### config.mk
export PLATFORM = ihp-sg13g2
export DESIGN_NAME = packet_rr_arbiter_flat
export DESIGN_NICKNAME = d
export VERILOG_FILES = /design/src/rtl/packet_rr_arbiter_if.sv /design/src/rtl/packet_rr_arbiter.sv /design/src/flat_wrapper.sv
export SDC_FILE = /design/constraint.sdc
export NUM_CORES = 1
export LEC_CHECK = 0
export BUFFER_PORTS_ARGS = -buffer_cell sg13g2_buf_4
export CAP_MARGIN = 20
export CORE_MARGIN = 22
export CORE_UTILIZATION = 45
export CTS_BUF_LIST = sg13g2_buf_16
export DETAILED_ROUTE_END_ITERATION = 7
export GPL_TIMING_DRIVEN = 0
export PLACE_DENSITY = 0.75
export SYNTH_ARGS = -nofsm -noshare
export SYNTH_HDL_FRONTEND = slang
export SYNTH_SLANG_ARGS = --single-unit
export TNS_END_PERCENT = 1
### constraint.sdc
create_clock -name clock_clk -period 1 [get_ports clock_clk]
set_input_delay 0.05 -clock clock_clk [delete_from_list [all_inputs] [get_ports clock_clk]]
set_output_delay 0.05 -clock clock_clk [all_outputs]
set_load 0.02 [all_outputs]
### src/rtl/packet_rr_arbiter_if.sv
// Avalon-ST bundle for packet_rr_arbiter: NUM_INPUTS packet sinks in, one channel-tagged source out.
interface packet_rr_arbiter_if #(
    parameter int NUM_INPUTS    = 4,
    parameter int DATA_WIDTH    = 8,
    parameter int CHANNEL_WIDTH = 2
);
    logic [NUM_INPUTS*DATA_WIDTH-1:0] asi_in_data;
    logic [NUM_INPUTS-1:0]            asi_in_valid;
    logic [NUM_INPUTS-1:0]            asi_in_startofpacket;
    logic [NUM_INPUTS-1:0]            asi_in_endofpacket;
    logic [NUM_INPUTS-1:0]            asi_in_ready;
    logic [DATA_WIDTH-1:0]            aso_out_data;
    logic                             aso_out_valid;
    logic                             aso_out_startofpacket;
    logic                             aso_out_endofpacket;
    logic [CHANNEL_WIDTH-1:0]         aso_out_channel;
    logic                             aso_out_ready;
    logic [NUM_INPUTS-1:0]            err_orphan;

    modport slave (
        input  asi_in_data, asi_in_valid, asi_in_startofpacket, asi_in_endofpacket, aso_out_ready,
        output asi_in_ready, aso_out_data, aso_out_valid, aso_out_startofpacket,
               aso_out_endofpacket, aso_out_channel, err_orphan
    );

    modport master (
        output asi_in_data, asi_in_valid, asi_in_startofpacket, asi_in_endofpacket, aso_out_ready,
        input  asi_in_ready, aso_out_data, aso_out_valid, aso_out_startofpacket,
               aso_out_endofpacket, aso_out_channel, err_orphan
    );
endinterface

### src/rtl/packet_rr_arbiter.sv
// Packet-granular round-robin arbiter: holds a grant from SOP to EOP and forwards beats
// through one registered output stage tagged with the source channel.
module packet_rr_arbiter #(
    parameter int NUM_INPUTS    = 4,
    parameter int DATA_WIDTH    = 8,
    parameter int CHANNEL_WIDTH = 2
) (
    input  logic                clock_clk,
    input  logic                reset_reset,
    packet_rr_arbiter_if.slave  st
);
    typedef enum logic {IDLE, LOCKED} state_e;

    state_e                   state_q, state_d;
    logic [CHANNEL_WIDTH-1:0] ptr_q, ptr_d;
    logic [CHANNEL_WIDTH-1:0] grant_q, grant_d;
    logic                     out_valid_q, out_valid_d;
    logic                     out_sop_q, out_sop_d;
    logic                     out_eop_q, out_eop_d;
    logic [DATA_WIDTH-1:0]    out_data_q, out_data_d;
    logic [CHANNEL_WIDTH-1:0] out_ch_q, out_ch_d;
    logic [NUM_INPUTS-1:0]    err_q, err_d;

    logic                     can_load;
    logic                     take;
    logic                     sel_valid, sel_sop, sel_eop;
    logic [DATA_WIDTH-1:0]    sel_data;
    logic [NUM_INPUTS-1:0]    ready;
    logic [NUM_INPUTS-1:0]    req;
    logic [NUM_INPUTS-1:0]    req_rot;

    function automatic logic [CHANNEL_WIDTH-1:0] wrap_add(input logic [CHANNEL_WIDTH-1:0] base,
                                                          input int off);
        int sum;
        sum = int'(base) + off;
        if (sum >= NUM_INPUTS) sum = sum - NUM_INPUTS;
        return CHANNEL_WIDTH'(sum);
    endfunction

    always_comb begin
        state_d     = state_q;
        ptr_d       = ptr_q;
        grant_d     = grant_q;
        out_data_d  = out_data_q;
        out_sop_d   = out_sop_q;
        out_eop_d   = out_eop_q;
        out_ch_d    = out_ch_q;
        err_d       = '0;
        ready       = '0;
        sel_valid   = 1'b0;
        sel_sop     = 1'b0;
        sel_eop     = 1'b0;
        sel_data    = '0;

        can_load    = !out_valid_q || st.aso_out_ready;
        out_valid_d = can_load ? 1'b0 : out_valid_q;
        req         = st.asi_in_valid & st.asi_in_startofpacket;
        req_rot     = NUM_INPUTS'({req, req} >> ptr_q);

        // Granted input follows the output register; any other non-SOP beat is swallowed as an orphan.
        for (int i = 0; i < NUM_INPUTS; i++) begin
            if (state_q == LOCKED && i == int'(grant_q)) begin
                ready[i]  = can_load;
                sel_valid = st.asi_in_valid[i];
                sel_sop   = st.asi_in_startofpacket[i];
                sel_eop   = st.asi_in_endofpacket[i];
                sel_data  = st.asi_in_data[i*DATA_WIDTH +: DATA_WIDTH];
            end else if (st.asi_in_valid[i] && !st.asi_in_startofpacket[i]) begin
                ready[i] = 1'b1;
                err_d[i] = 1'b1;
            end
        end

        take = (state_q == LOCKED) && can_load && sel_valid;
        if (take) begin
            out_valid_d = 1'b1;
            out_data_d  = sel_data;
            out_sop_d   = sel_sop;
            out_eop_d   = sel_eop;
            out_ch_d    = grant_q;
            if (sel_eop) begin
                state_d = IDLE;
                ptr_d   = wrap_add(grant_q, 1);
            end
        end

        // Descending scan so the requester closest at-or-after the pointer is the one kept.
        if (state_q == IDLE) begin
            for (int k = NUM_INPUTS - 1; k >= 0; k--) begin
                if (req_rot[k]) begin
                    state_d = LOCKED;
                    grant_d = wrap_add(ptr_q, k);
                end
            end
        end

        if (reset_reset) ready = '0;
    end

    always_ff @(posedge clock_clk) begin
        if (reset_reset) begin
            state_q     <= IDLE;
            ptr_q       <= '0;
            grant_q     <= '0;
            out_valid_q <= 1'b0;
            out_sop_q   <= 1'b0;
            out_eop_q   <= 1'b0;
            out_data_q  <= '0;
            out_ch_q    <= '0;
            err_q       <= '0;
        end else begin
            state_q     <= state_d;
            ptr_q       <= ptr_d;
            grant_q     <= grant_d;
            out_valid_q <= out_valid_d;
            out_sop_q   <= out_sop_d;
            out_eop_q   <= out_eop_d;
            out_data_q  <= out_data_d;
            out_ch_q    <= out_ch_d;
            err_q       <= err_d;
        end
    end

    assign st.asi_in_ready          = ready;
    assign st.aso_out_valid         = out_valid_q;
    assign st.aso_out_data          = out_data_q;
    assign st.aso_out_startofpacket = out_sop_q;
    assign st.aso_out_endofpacket   = out_eop_q;
    assign st.aso_out_channel       = out_ch_q;
    assign st.err_orphan            = err_q;
endmodule

### src/flat_wrapper.sv
// flat-port wrapper written by rule: the top's interface ports become plain ports
module packet_rr_arbiter_flat 
#(
    parameter int NUM_INPUTS    = 4,
    parameter int DATA_WIDTH    = 8,
    parameter int CHANNEL_WIDTH = 2
)
  (clock_clk, reset_reset, st_asi_in_data, st_asi_in_valid, st_asi_in_startofpacket, st_asi_in_endofpacket, st_aso_out_ready, st_asi_in_ready, st_aso_out_data, st_aso_out_valid, st_aso_out_startofpacket, st_aso_out_endofpacket, st_aso_out_channel, st_err_orphan);
  packet_rr_arbiter_if #(.NUM_INPUTS(NUM_INPUTS), .DATA_WIDTH(DATA_WIDTH), .CHANNEL_WIDTH(CHANNEL_WIDTH)) st_i ();
  input  logic clock_clk;
  input  logic reset_reset;
  input wire logic [$bits(st_i.asi_in_data)-1:0] st_asi_in_data;
  input wire logic [$bits(st_i.asi_in_valid)-1:0] st_asi_in_valid;
  input wire logic [$bits(st_i.asi_in_startofpacket)-1:0] st_asi_in_startofpacket;
  input wire logic [$bits(st_i.asi_in_endofpacket)-1:0] st_asi_in_endofpacket;
  input wire logic [$bits(st_i.aso_out_ready)-1:0] st_aso_out_ready;
  output wire logic [$bits(st_i.asi_in_ready)-1:0] st_asi_in_ready;
  output wire logic [$bits(st_i.aso_out_data)-1:0] st_aso_out_data;
  output wire logic [$bits(st_i.aso_out_valid)-1:0] st_aso_out_valid;
  output wire logic [$bits(st_i.aso_out_startofpacket)-1:0] st_aso_out_startofpacket;
  output wire logic [$bits(st_i.aso_out_endofpacket)-1:0] st_aso_out_endofpacket;
  output wire logic [$bits(st_i.aso_out_channel)-1:0] st_aso_out_channel;
  output wire logic [$bits(st_i.err_orphan)-1:0] st_err_orphan;
  assign st_i.asi_in_data = st_asi_in_data;
  assign st_i.asi_in_valid = st_asi_in_valid;
  assign st_i.asi_in_startofpacket = st_asi_in_startofpacket;
  assign st_i.asi_in_endofpacket = st_asi_in_endofpacket;
  assign st_i.aso_out_ready = st_aso_out_ready;
  assign st_asi_in_ready = st_i.asi_in_ready;
  assign st_aso_out_data = st_i.aso_out_data;
  assign st_aso_out_valid = st_i.aso_out_valid;
  assign st_aso_out_startofpacket = st_i.aso_out_startofpacket;
  assign st_aso_out_endofpacket = st_i.aso_out_endofpacket;
  assign st_aso_out_channel = st_i.aso_out_channel;
  assign st_err_orphan = st_i.err_orphan;
  packet_rr_arbiter #(.NUM_INPUTS(NUM_INPUTS), .DATA_WIDTH(DATA_WIDTH), .CHANNEL_WIDTH(CHANNEL_WIDTH)) u_core (.clock_clk(clock_clk), .reset_reset(reset_reset), .st(st_i));
endmodule
# --- Word-level counts from Yosys, hierarchy flattened ---
# Index checks and enable logic that the tools add are counted.
word_totals:
  wordCells: 100
  register_bits: 22
  output_inout_bits: 21
  input_bits: 47
op_classes:
  bitwise_logic: 2
  shifts: 1
  order_cmp: 5
  n_eq_ne: 3
  add_sub_neg: 9
  n_reduce_logical: 25
  mux: 43
ops:
  columns: ["op", "count"]
  rows:
  - ["$mux 8", 4]
  - ["$mux 1", 29]
  - ["$mux 2", 9]
  - ["$ge 3x3->1 const B", 4]
  - ["$logic_and 1x1->1", 10]
  - ["$sub 2x1->2 const B", 5]
  - ["$reduce_or 2->1", 4]
  - ["$shr 8x2->4", 1]
  - ["$add 2x1->3 const B", 2]
  - ["$add 2x2->3 const B", 2]
  - ["$logic_not 1->1", 5]
  - ["$and 4x4->4", 1]
  - ["$eq 2x2->1 const A", 2]
  - ["$mux 4", 1]
  - ["$reduce_and 2->1", 2]
  - ["$reduce_bool 4->1", 1]
  - ["$ge 2x3->1 const B", 1]
  - ["$eq 1x2->1 const A", 1]
  - ["$logic_not 2->1", 1]
  - ["$reduce_bool 2->1", 1]
  - ["$logic_or 1x1->1", 1]
  - ["$not 1->1", 1]

# --- Logic depth before layout (Yosys ltp) ---
# Gate-level depths: netlist (run 1).
depth:
  depth_word: 13
  ltp_mapped: 6
  ltp_nobuf: 4

# --- Least setup slack after synthesis (run 1) ---
# Ideal clock, no wire load.
synth_timing:
  path_type: "reg2reg"
  startpoint: "reg u_core.grant_q[1]"
  endpoint: "reg u_core.ptr_q[0]"
  setup_slack_ns: 0.020
  setup_ns: 0.122
  synth_period_minus_slack_ns: 0.980
  arrival_time_ns: 0.858
  n_path_buf: 1
  path_stages_with_launch: 6
  required_time_ns: 0.878
  path_cell_list: "dfrbpq_1 > buf_16 > mux2_1 > nand3_1 > a21oi_1 > mux2_1"
synth_via:
  elab_chain_cells: 8
  word_cells_on_any_way: 21
  cone_classes: "add/sub: 1; order compare: 1; eq/ne: 3; mux: 9; reduce/logical: 7"
synth_lines:
  columns: ["element", "line_no", "rtl"]
  rows:
  - ["from (decl)", "packet_rr_arbiter.sv:16", "logic [CHANNEL_WIDTH-1:0] grant_q, grant_d;"]
  - ["from (signal assigned)", "packet_rr_arbiter.sv:114", "grant_q <= grant_d;"]
  - ["$logic_not 2->1", "packet_rr_arbiter.sv:62", "if (state_q == LOCKED && i == int'(grant_q)) begin"]
  - ["$logic_and 1x1->1", "packet_rr_arbiter.sv:62", null]
  - ["$mux 1 (4 in series)", "packet_rr_arbiter.sv:62", null]
  - ["$logic_and 1x1->1", "packet_rr_arbiter.sv:74", "take = (state_q == LOCKED) && can_load && sel_valid;"]
  - ["$reduce_and 2->1 (no line)", null, null]
  - ["to (signal assigned)", "packet_rr_arbiter.sv:113", "ptr_q <= ptr_d;"]
  - ["to (decl)", "packet_rr_arbiter.sv:15", "logic [CHANNEL_WIDTH-1:0] ptr_q, ptr_d;"]
# Parallel ways exist; a longest one is shown, timed or not.
# A chain may end at the register's enable or synchronous reset.

# --- Worst setup path in the final report (run 1) ---
layout_timing:
  startpoint: "reg u_core.grant_q[1]"
  endpoint: "reg u_core.ptr_q[1]"
# Same word-level chain as after synthesis.

==> reports/metrics.csv, run 1 <==
metric,value,unit
fin_hold_ws,0.108,ns
htreeDepth,2,
layout_commonest_cell,buf_4,
nets,321,
dp_hpwl,5690,µm
cpMostUsedCell,mux2_1,
peakVddDrop,0.00508,V
pwr_density_cell,716,nW/µm²
cp_num_cells,6,
grt_usage,7.00,%
clockBufferDepth,2,
coreArea,5810,µm²
clk_pin_slew,0.02,ns
cts_buffers,5,
place_ws,-0.547,ns
finalHoldViolCount,0,
p_leak,128,nW
antenna_found_initial,0,
setup_viol,16,
critPathBufInv,2,
gr-total-overflow,0,
endpoint,u_core.ptr_q[1],
ys.flop_type,dfrbpq_1,
gp_congestion,0.556,
slew_headroom,92.5,%
synth-seq-cells,22,
ant_nets,0,
top_level_ports,68,
nFillCells,252,
rows,20,
area_growth,66.2,%
design_area,4450,µm²
grt_first_pass_wirelength,11000,µm
grt_pass1_vias,1617,
dieWidth,121,µm
drive_gt1_share,36.9,%
cts_sinks,22,
rsz0062_at_grt,yes,
min_path_type,in2reg,
drtIter0Drc,61,
fin_setup_tns,-0.712,ns
yosys.area.top_type_share,40.2,%
wl_per_cell,26.4,µm
internal_power,2.54,mW
netlist_instances,154,
cp-end-kind,register,
maxSlewViolCount,0,
slowest_stage,dfrbpq_2,
required,1.02,ns
fmax,0.910,GHz
crit_fanout,8,
yosys.area.top_type,dfrbpq_1,
rr_worst_depth,6,
cts_tree,built,
tap_cells,0,
post-route-drc-count,0,
failed_checks,setup timing,
crit_path_start_kind,register,
place_area,3860,µm²
drv_fanout,0,
initial_core_util,46.1,%
ys_seq_area_share,40.2,%
switching_share,20.2,%
syn_area_per_cell,17.4,µm²
dieArea,14700,µm²
path_cells,"buf_16, buf_1, mux2_1, a22oi_1, a21o_1, mux2_1",
worstReg2RegStart,u_core.grant_q[1],
power_frac_seq,42.1,%
synth_area_leaders,"dfrbpq_1 40%, mux4_1 13%, a21oi_1 6.1%, mux2_1 6.1%, nand3_1 6.1%",
ys.warnings.count,1,
r2r_slack,-0.1,ns
worst_pin_slew,0.189,ns
clock_latency,0.13,ns
path_class,reg2reg,
period_needed,1.10,ns
netlist_area,2680,µm²
dr.pass1.iters,4,
crit_start,u_core.grant_q[1],
p_sw,0.645,mW
worst_slack,-0.0992,ns
finalClockSkew,0.000934,ns
combPwrFrac,26.3,%
critical-path-top-delay-family,multiplexers,
grt_max_degree,9,
maxCapViolations,0,
fp.dieH,121,µm
slowest_delay,0.22,ns
final_cell_mix,"64 x buf_4, 22 x tiehi, 21 x buf_1",
via_per_inst,5.48,
wl,7240,µm
postCtsHoldBufs,0,
diodes,0,
synth_cell_types,29,
root_buffer,buf_16,
numPortBuffers,66,
vias,1502,
fin_crit_sh,110,%
pwr-share-clk,31.6,%
status,"finished, violations left",
arrival,1.11,ns
reg2reg_to,u_core.ptr_q[1],
through the flow:
step / util [%] / std cells / power [mW]
finish: 76.7 / 274 / 3.19
global route: 76.7 / 274 / 3.29
CTS: 75.3 / 268 / 3.16
detailed placement: 66.5 / 251 / 2.05
global placement: 65.3 / 241 / 2.02
floorplan: - / 175 / 1.76
area by class of cell:
cell class / count / area, µm² / share of cell area, %
Sequential cell: 22 / 1080 / 24.3
Tie cell: 22 / 160 / 3.59
Clock inverter: 2 / 10.9 / 0.245
Inverter: 2 / 10.9 / 0.245
Clock buffer: 5 / 227 / 5.10
Multi-Input combinational cell: 118 / 1480 / 33.1
Buffer: 11 / 174 / 3.91
Timing Repair Buffer: 92 / 1310 / 29.4
logic make-up (layout without fill, tap and decap cells):
group	count (synthesis)	after routing	share of synthesized area, %
mux	18	18	18.9
flops	22	22	40.2
xor+xnor	1	1	0.542
other cells	1	22	0.271
simple gates	61	61	21.0
buf+inv	13	112	5.69
compound gates	38	38	13.3
state kept, by name (all words and copies together) (netlist names):
name and flops:
u_core.st.aso_out_data 8, u_core.st.err_orphan 4, u_core.grant_q 2, u_core.ptr_q 2
u_core.st.aso_out_channel 2, u_core.st.aso_out_endofpacket 1, u_core.st.aso_out_startofpacket 1, u_core.st.aso_out_valid 1
u_core.state_q 1
power groups by stage:
stage	clock network [mW]	logic, mW	registers [mW]
2_1_floorplan	0	0.396	1.37
3_3_place_gp	0	0.680	1.34
3_5_place_dp	0	0.705	1.34
4_1_cts	1.02	0.813	1.34
5_1_grt	1.05	0.893	1.35
6_report	1.01	0.839	1.34
synthesized netlist by cell type, types with 2 or more instances:
cell type and count:
buf_4 2, buf_2 5, nor2b_1 4, buf_1 3, a21o_1 2, dfrbpq_1 22
or2_1 2, a21oi_1 18, a22oi_1 3, nand2b_1 6, inv_1 2, nor2_1 9
nand3b_1 4, nand3_1 18, nor3_1 4, nand2_1 5, and2_1 3, o21ai_1 15
mux2_1 9, mux4_1 9
metal layers:
layer	wire, µm	part of all wire [%]	GRT usage, %	vias to the layer above
Metal1	-	-	-	816
Metal2	4160	57	19.3	648
Metal3	2830	39	9.82	38
Metal4	246	3.4	0.201	0
Metal5	0	0	0	-
worst min path at each step:
stage                       start                 endpoint  slack (ns)  depth (start not counted)
2_1_floorplan  st_asi_in_valid[2]  u_core.st.err_orphan[2]        0.15                          2
3_3_place_gp   st_asi_in_valid[1]  u_core.st.err_orphan[1]        0.24                          3
3_5_place_dp   st_asi_in_valid[1]  u_core.st.err_orphan[1]        0.25                          3
4_1_cts        st_asi_in_valid[1]  u_core.st.err_orphan[1]        0.11                          3
5_1_grt        st_asi_in_valid[1]  u_core.st.err_orphan[1]        0.12                          3
6_report       st_asi_in_valid[1]  u_core.st.err_orphan[1]        0.11                          3
repair_timing:
action | 4_1_cts | 5_1_grt
gates cloned | 0 | 0
setup endpoints to repair | 24 | 20
pin swaps | 15 | 11
resized for setup | 28 | 14
setup buffers | 10 | 7
worst min-delay path: stages:
cell	delay [ns]
buf_4	0.06
nand2b_1	0.05
nor3_1	0.04
Note: power is estimated with default switching activity, not from simulation.
==> inputs of run 2 (changes only) <==
==> constraint.sdc (replaced) <==
create_clock -name clock_clk -period 1 [get_ports clock_clk]
set_input_delay 0.1 -clock clock_clk [delete_from_list [all_inputs] [get_ports clock_clk]]
set_output_delay 0.1 -clock clock_clk [all_outputs]
set_load 0.02 [all_outputs]
==> run 2 against run 1 <==
- the flow still finishes with violations (setup timing)
- critical path depth stayed put
- sequential power about the same
- worst setup slack better by 0.00097 ns
- utilization rose by 0.41 points
- combinational power is 2% higher
- register-to-register slack about the same
- largest power group unchanged
==> reports/metrics.csv, run 2 (synthesis gave the netlist of run 1 again) <==
metric,value,unit,change
arrival,1.00,ns,-0.11 ns
nets,325,,+1.2%
finalClockSkew,0.00105,ns,+0.000113 ns
fin_hold_ws,0.161,ns,+0.0526 ns
whs_path_depth,3,,unchanged
gr-total-overflow,0,,unchanged
peakVddDrop,0.00389,V,-23%
grt_usage,7.16,%,+0.16 points
crit_fanout,5,,-3
top_level_ports,68,,unchanged
rr_worst_depth,6,,unchanged
largest_reg_flops,8,,unchanged
reg2reg_to,u_core.ptr_q[0],,
dp_hpwl,5690,µm,unchanged
dieArea,14700,µm²,unchanged
ant_nets,0,,unchanged
cts_buffers,5,,unchanged
grt_max_degree,9,,unchanged
p_leak,127,nW,-0.60%
place_ws,-0.547,ns,unchanged
cpMostUsedCell,buf_8,,
gp_congestion,0.556,,unchanged
maxSlewViolCount,0,,unchanged
fin_crit_sh,110,%,about the same
status,"finished, violations left",,
worst_pin_slew,0.192,ns,+0.00259 ns
final_cell_mix,"63 x buf_4, 25 x buf_1, 22 x tiehi",,
initial_core_util,46.1,%,unchanged
rows,20,,unchanged
clockBufferDepth,2,,unchanged
setup_viol,18,,+2
worst_slack,-0.0982,ns,+0.000966 ns
fp.dieH,121,µm,unchanged
placed_cells,251,,unchanged
pwr_density_cell,715,nW/µm²,about the same
htreeDepth,2,,unchanged
cts_sinks,22,,unchanged
failed_checks,setup timing,,
via_per_inst,5.45,,-0.65%
clk_pin_slew,0.02,ns,about the same
fin_cells,278,,+1.5%
tap_cells,0,,unchanged
vias,1514,,+0.80%
drive_gt1_share,35.6,%,-1.2 points
dr.pass1.iters,4,,unchanged
min_from,st_asi_in_valid[1],,
grt_pass1_vias,1635,,+1.1%
whs_endpoint,u_core.st.err_orphan[1],,
wl_per_cell,26.9,µm,+1.7%
slowest_delay,0.18,ns,-0.04 ns
drv_fanout,0,,unchanged
fmax,0.911,GHz,about the same
postCtsHoldBufs,0,,unchanged
post-route-drc-count,0,,unchanged
dieWidth,121,µm,unchanged
worstReg2RegStart,u_core.grant_q[1],,
r2r_slack,-0.09,ns,about the same
maxCapViolations,0,,unchanged
path_class,reg2out,,
required,0.90,ns,-0.12 ns
cp-end-kind,primary output,,
cts_tree,built,,
area_growth,67.1,%,
drtIter0Drc,81,,+33%
diodes,0,,unchanged
min_path_type,in2reg,,
antenna_found_initial,0,,unchanged
wl,7470,µm,+3.2%
period_needed,1.10,ns,-0.000966 ns
numPortBuffers,66,,unchanged
rsz0062_at_grt,yes,,
finalHoldViolCount,0,,unchanged
slew_headroom,92.4,%,-0.10 points
layout_commonest_cell,buf_4,,
path_cells,"buf_8, and2_2, nor2b_2, mux2_1, nor2_2, buf_8",,
crit_path_start_kind,register,,
clock_latency,0.13,ns,about the same
grt_first_pass_wirelength,11200,µm,+1.5%
critPathBufInv,2,,unchanged
critical-path-top-delay-family,simple AND/OR/NAND/NOR gates,,
slowest_stage,dfrbpq_2,,
root_buffer,buf_16,,
coreArea,5810,µm²,unchanged
run 2: cell count changes in the layout (fill, tap and decap cells not counted), sizes merged:
cell  previous run  this run
buf            108       112
run 2: per-stage QoR:
stage               instance area [µm²]  power (mW)  setup TNS (ns)  utilization, %
global route                       4470        3.30           -2.26            77.1
finish                             4470        3.20           -1.09            77.1
global placement                   3790        2.02           -1.23            65.3
CTS                                4430        3.20           -1.59            76.3
detailed placement                 3860        2.05           -9.69            66.5
floorplan                          2830        1.76               0               -
run 2: tightest hold or removal path, cell delays in order:
cell and delay [ns]:
buf_4 0.06, nand2b_1 0.05, nor3_1 0.04
run 2: what timing repair did:
| action | CTS | global route |
|---|---|---|
| resized for setup | 30 | 5 |
| setup buffers | 13 | 8 |
| pin swaps | 15 | 2 |
| setup endpoints to repair | 24 | 20 |
| hold endpoints to repair | 0 | 0 |
run 2: worst max path at each step:
stage                 startpoint                         to  depth (start not counted)
6_report       u_core.grant_q[0]         st_asi_in_ready[1]                          6
5_1_grt        u_core.grant_q[1]            u_core.ptr_q[0]                          6
2_1_floorplan  u_core.grant_q[1]            u_core.ptr_q[0]                          5
4_1_cts        u_core.grant_q[1]            u_core.ptr_q[1]                          7
3_5_place_dp   u_core.grant_q[1]  u_core.st.aso_out_data[6]                          8
3_3_place_gp   u_core.grant_q[1]            u_core.ptr_q[0]                          5
run 2: layout make-up:
cell class | count | area, µm²
buffer | 11 | 196
clock buffer | 5 | 227
clock inverter | 2 | 10.9
fill | 252 | 1330
inverter | 2 | 10.9
multi-input combinational | 118 | 1470
sequential | 22 | 1080
tie | 22 | 160
timing repair buffer | 96 | 1320
run 2: metal layers:
layer   GRT usage [%]  routed length, µm  part of all wire [%]
Metal5              0                  0                     0
Metal3           9.85               2870                    38
Metal2           20.0               4410                    59
Metal4          0.201                188                   2.5
run 2: power breakdown:
part | internal (mW) | total [mW] | switching (mW)
Combinational | 0.513 | 0.853 | 0.340
Clock | 0.733 | 1.01 | 0.275
Sequential | 1.30 | 1.34 | 0.0355
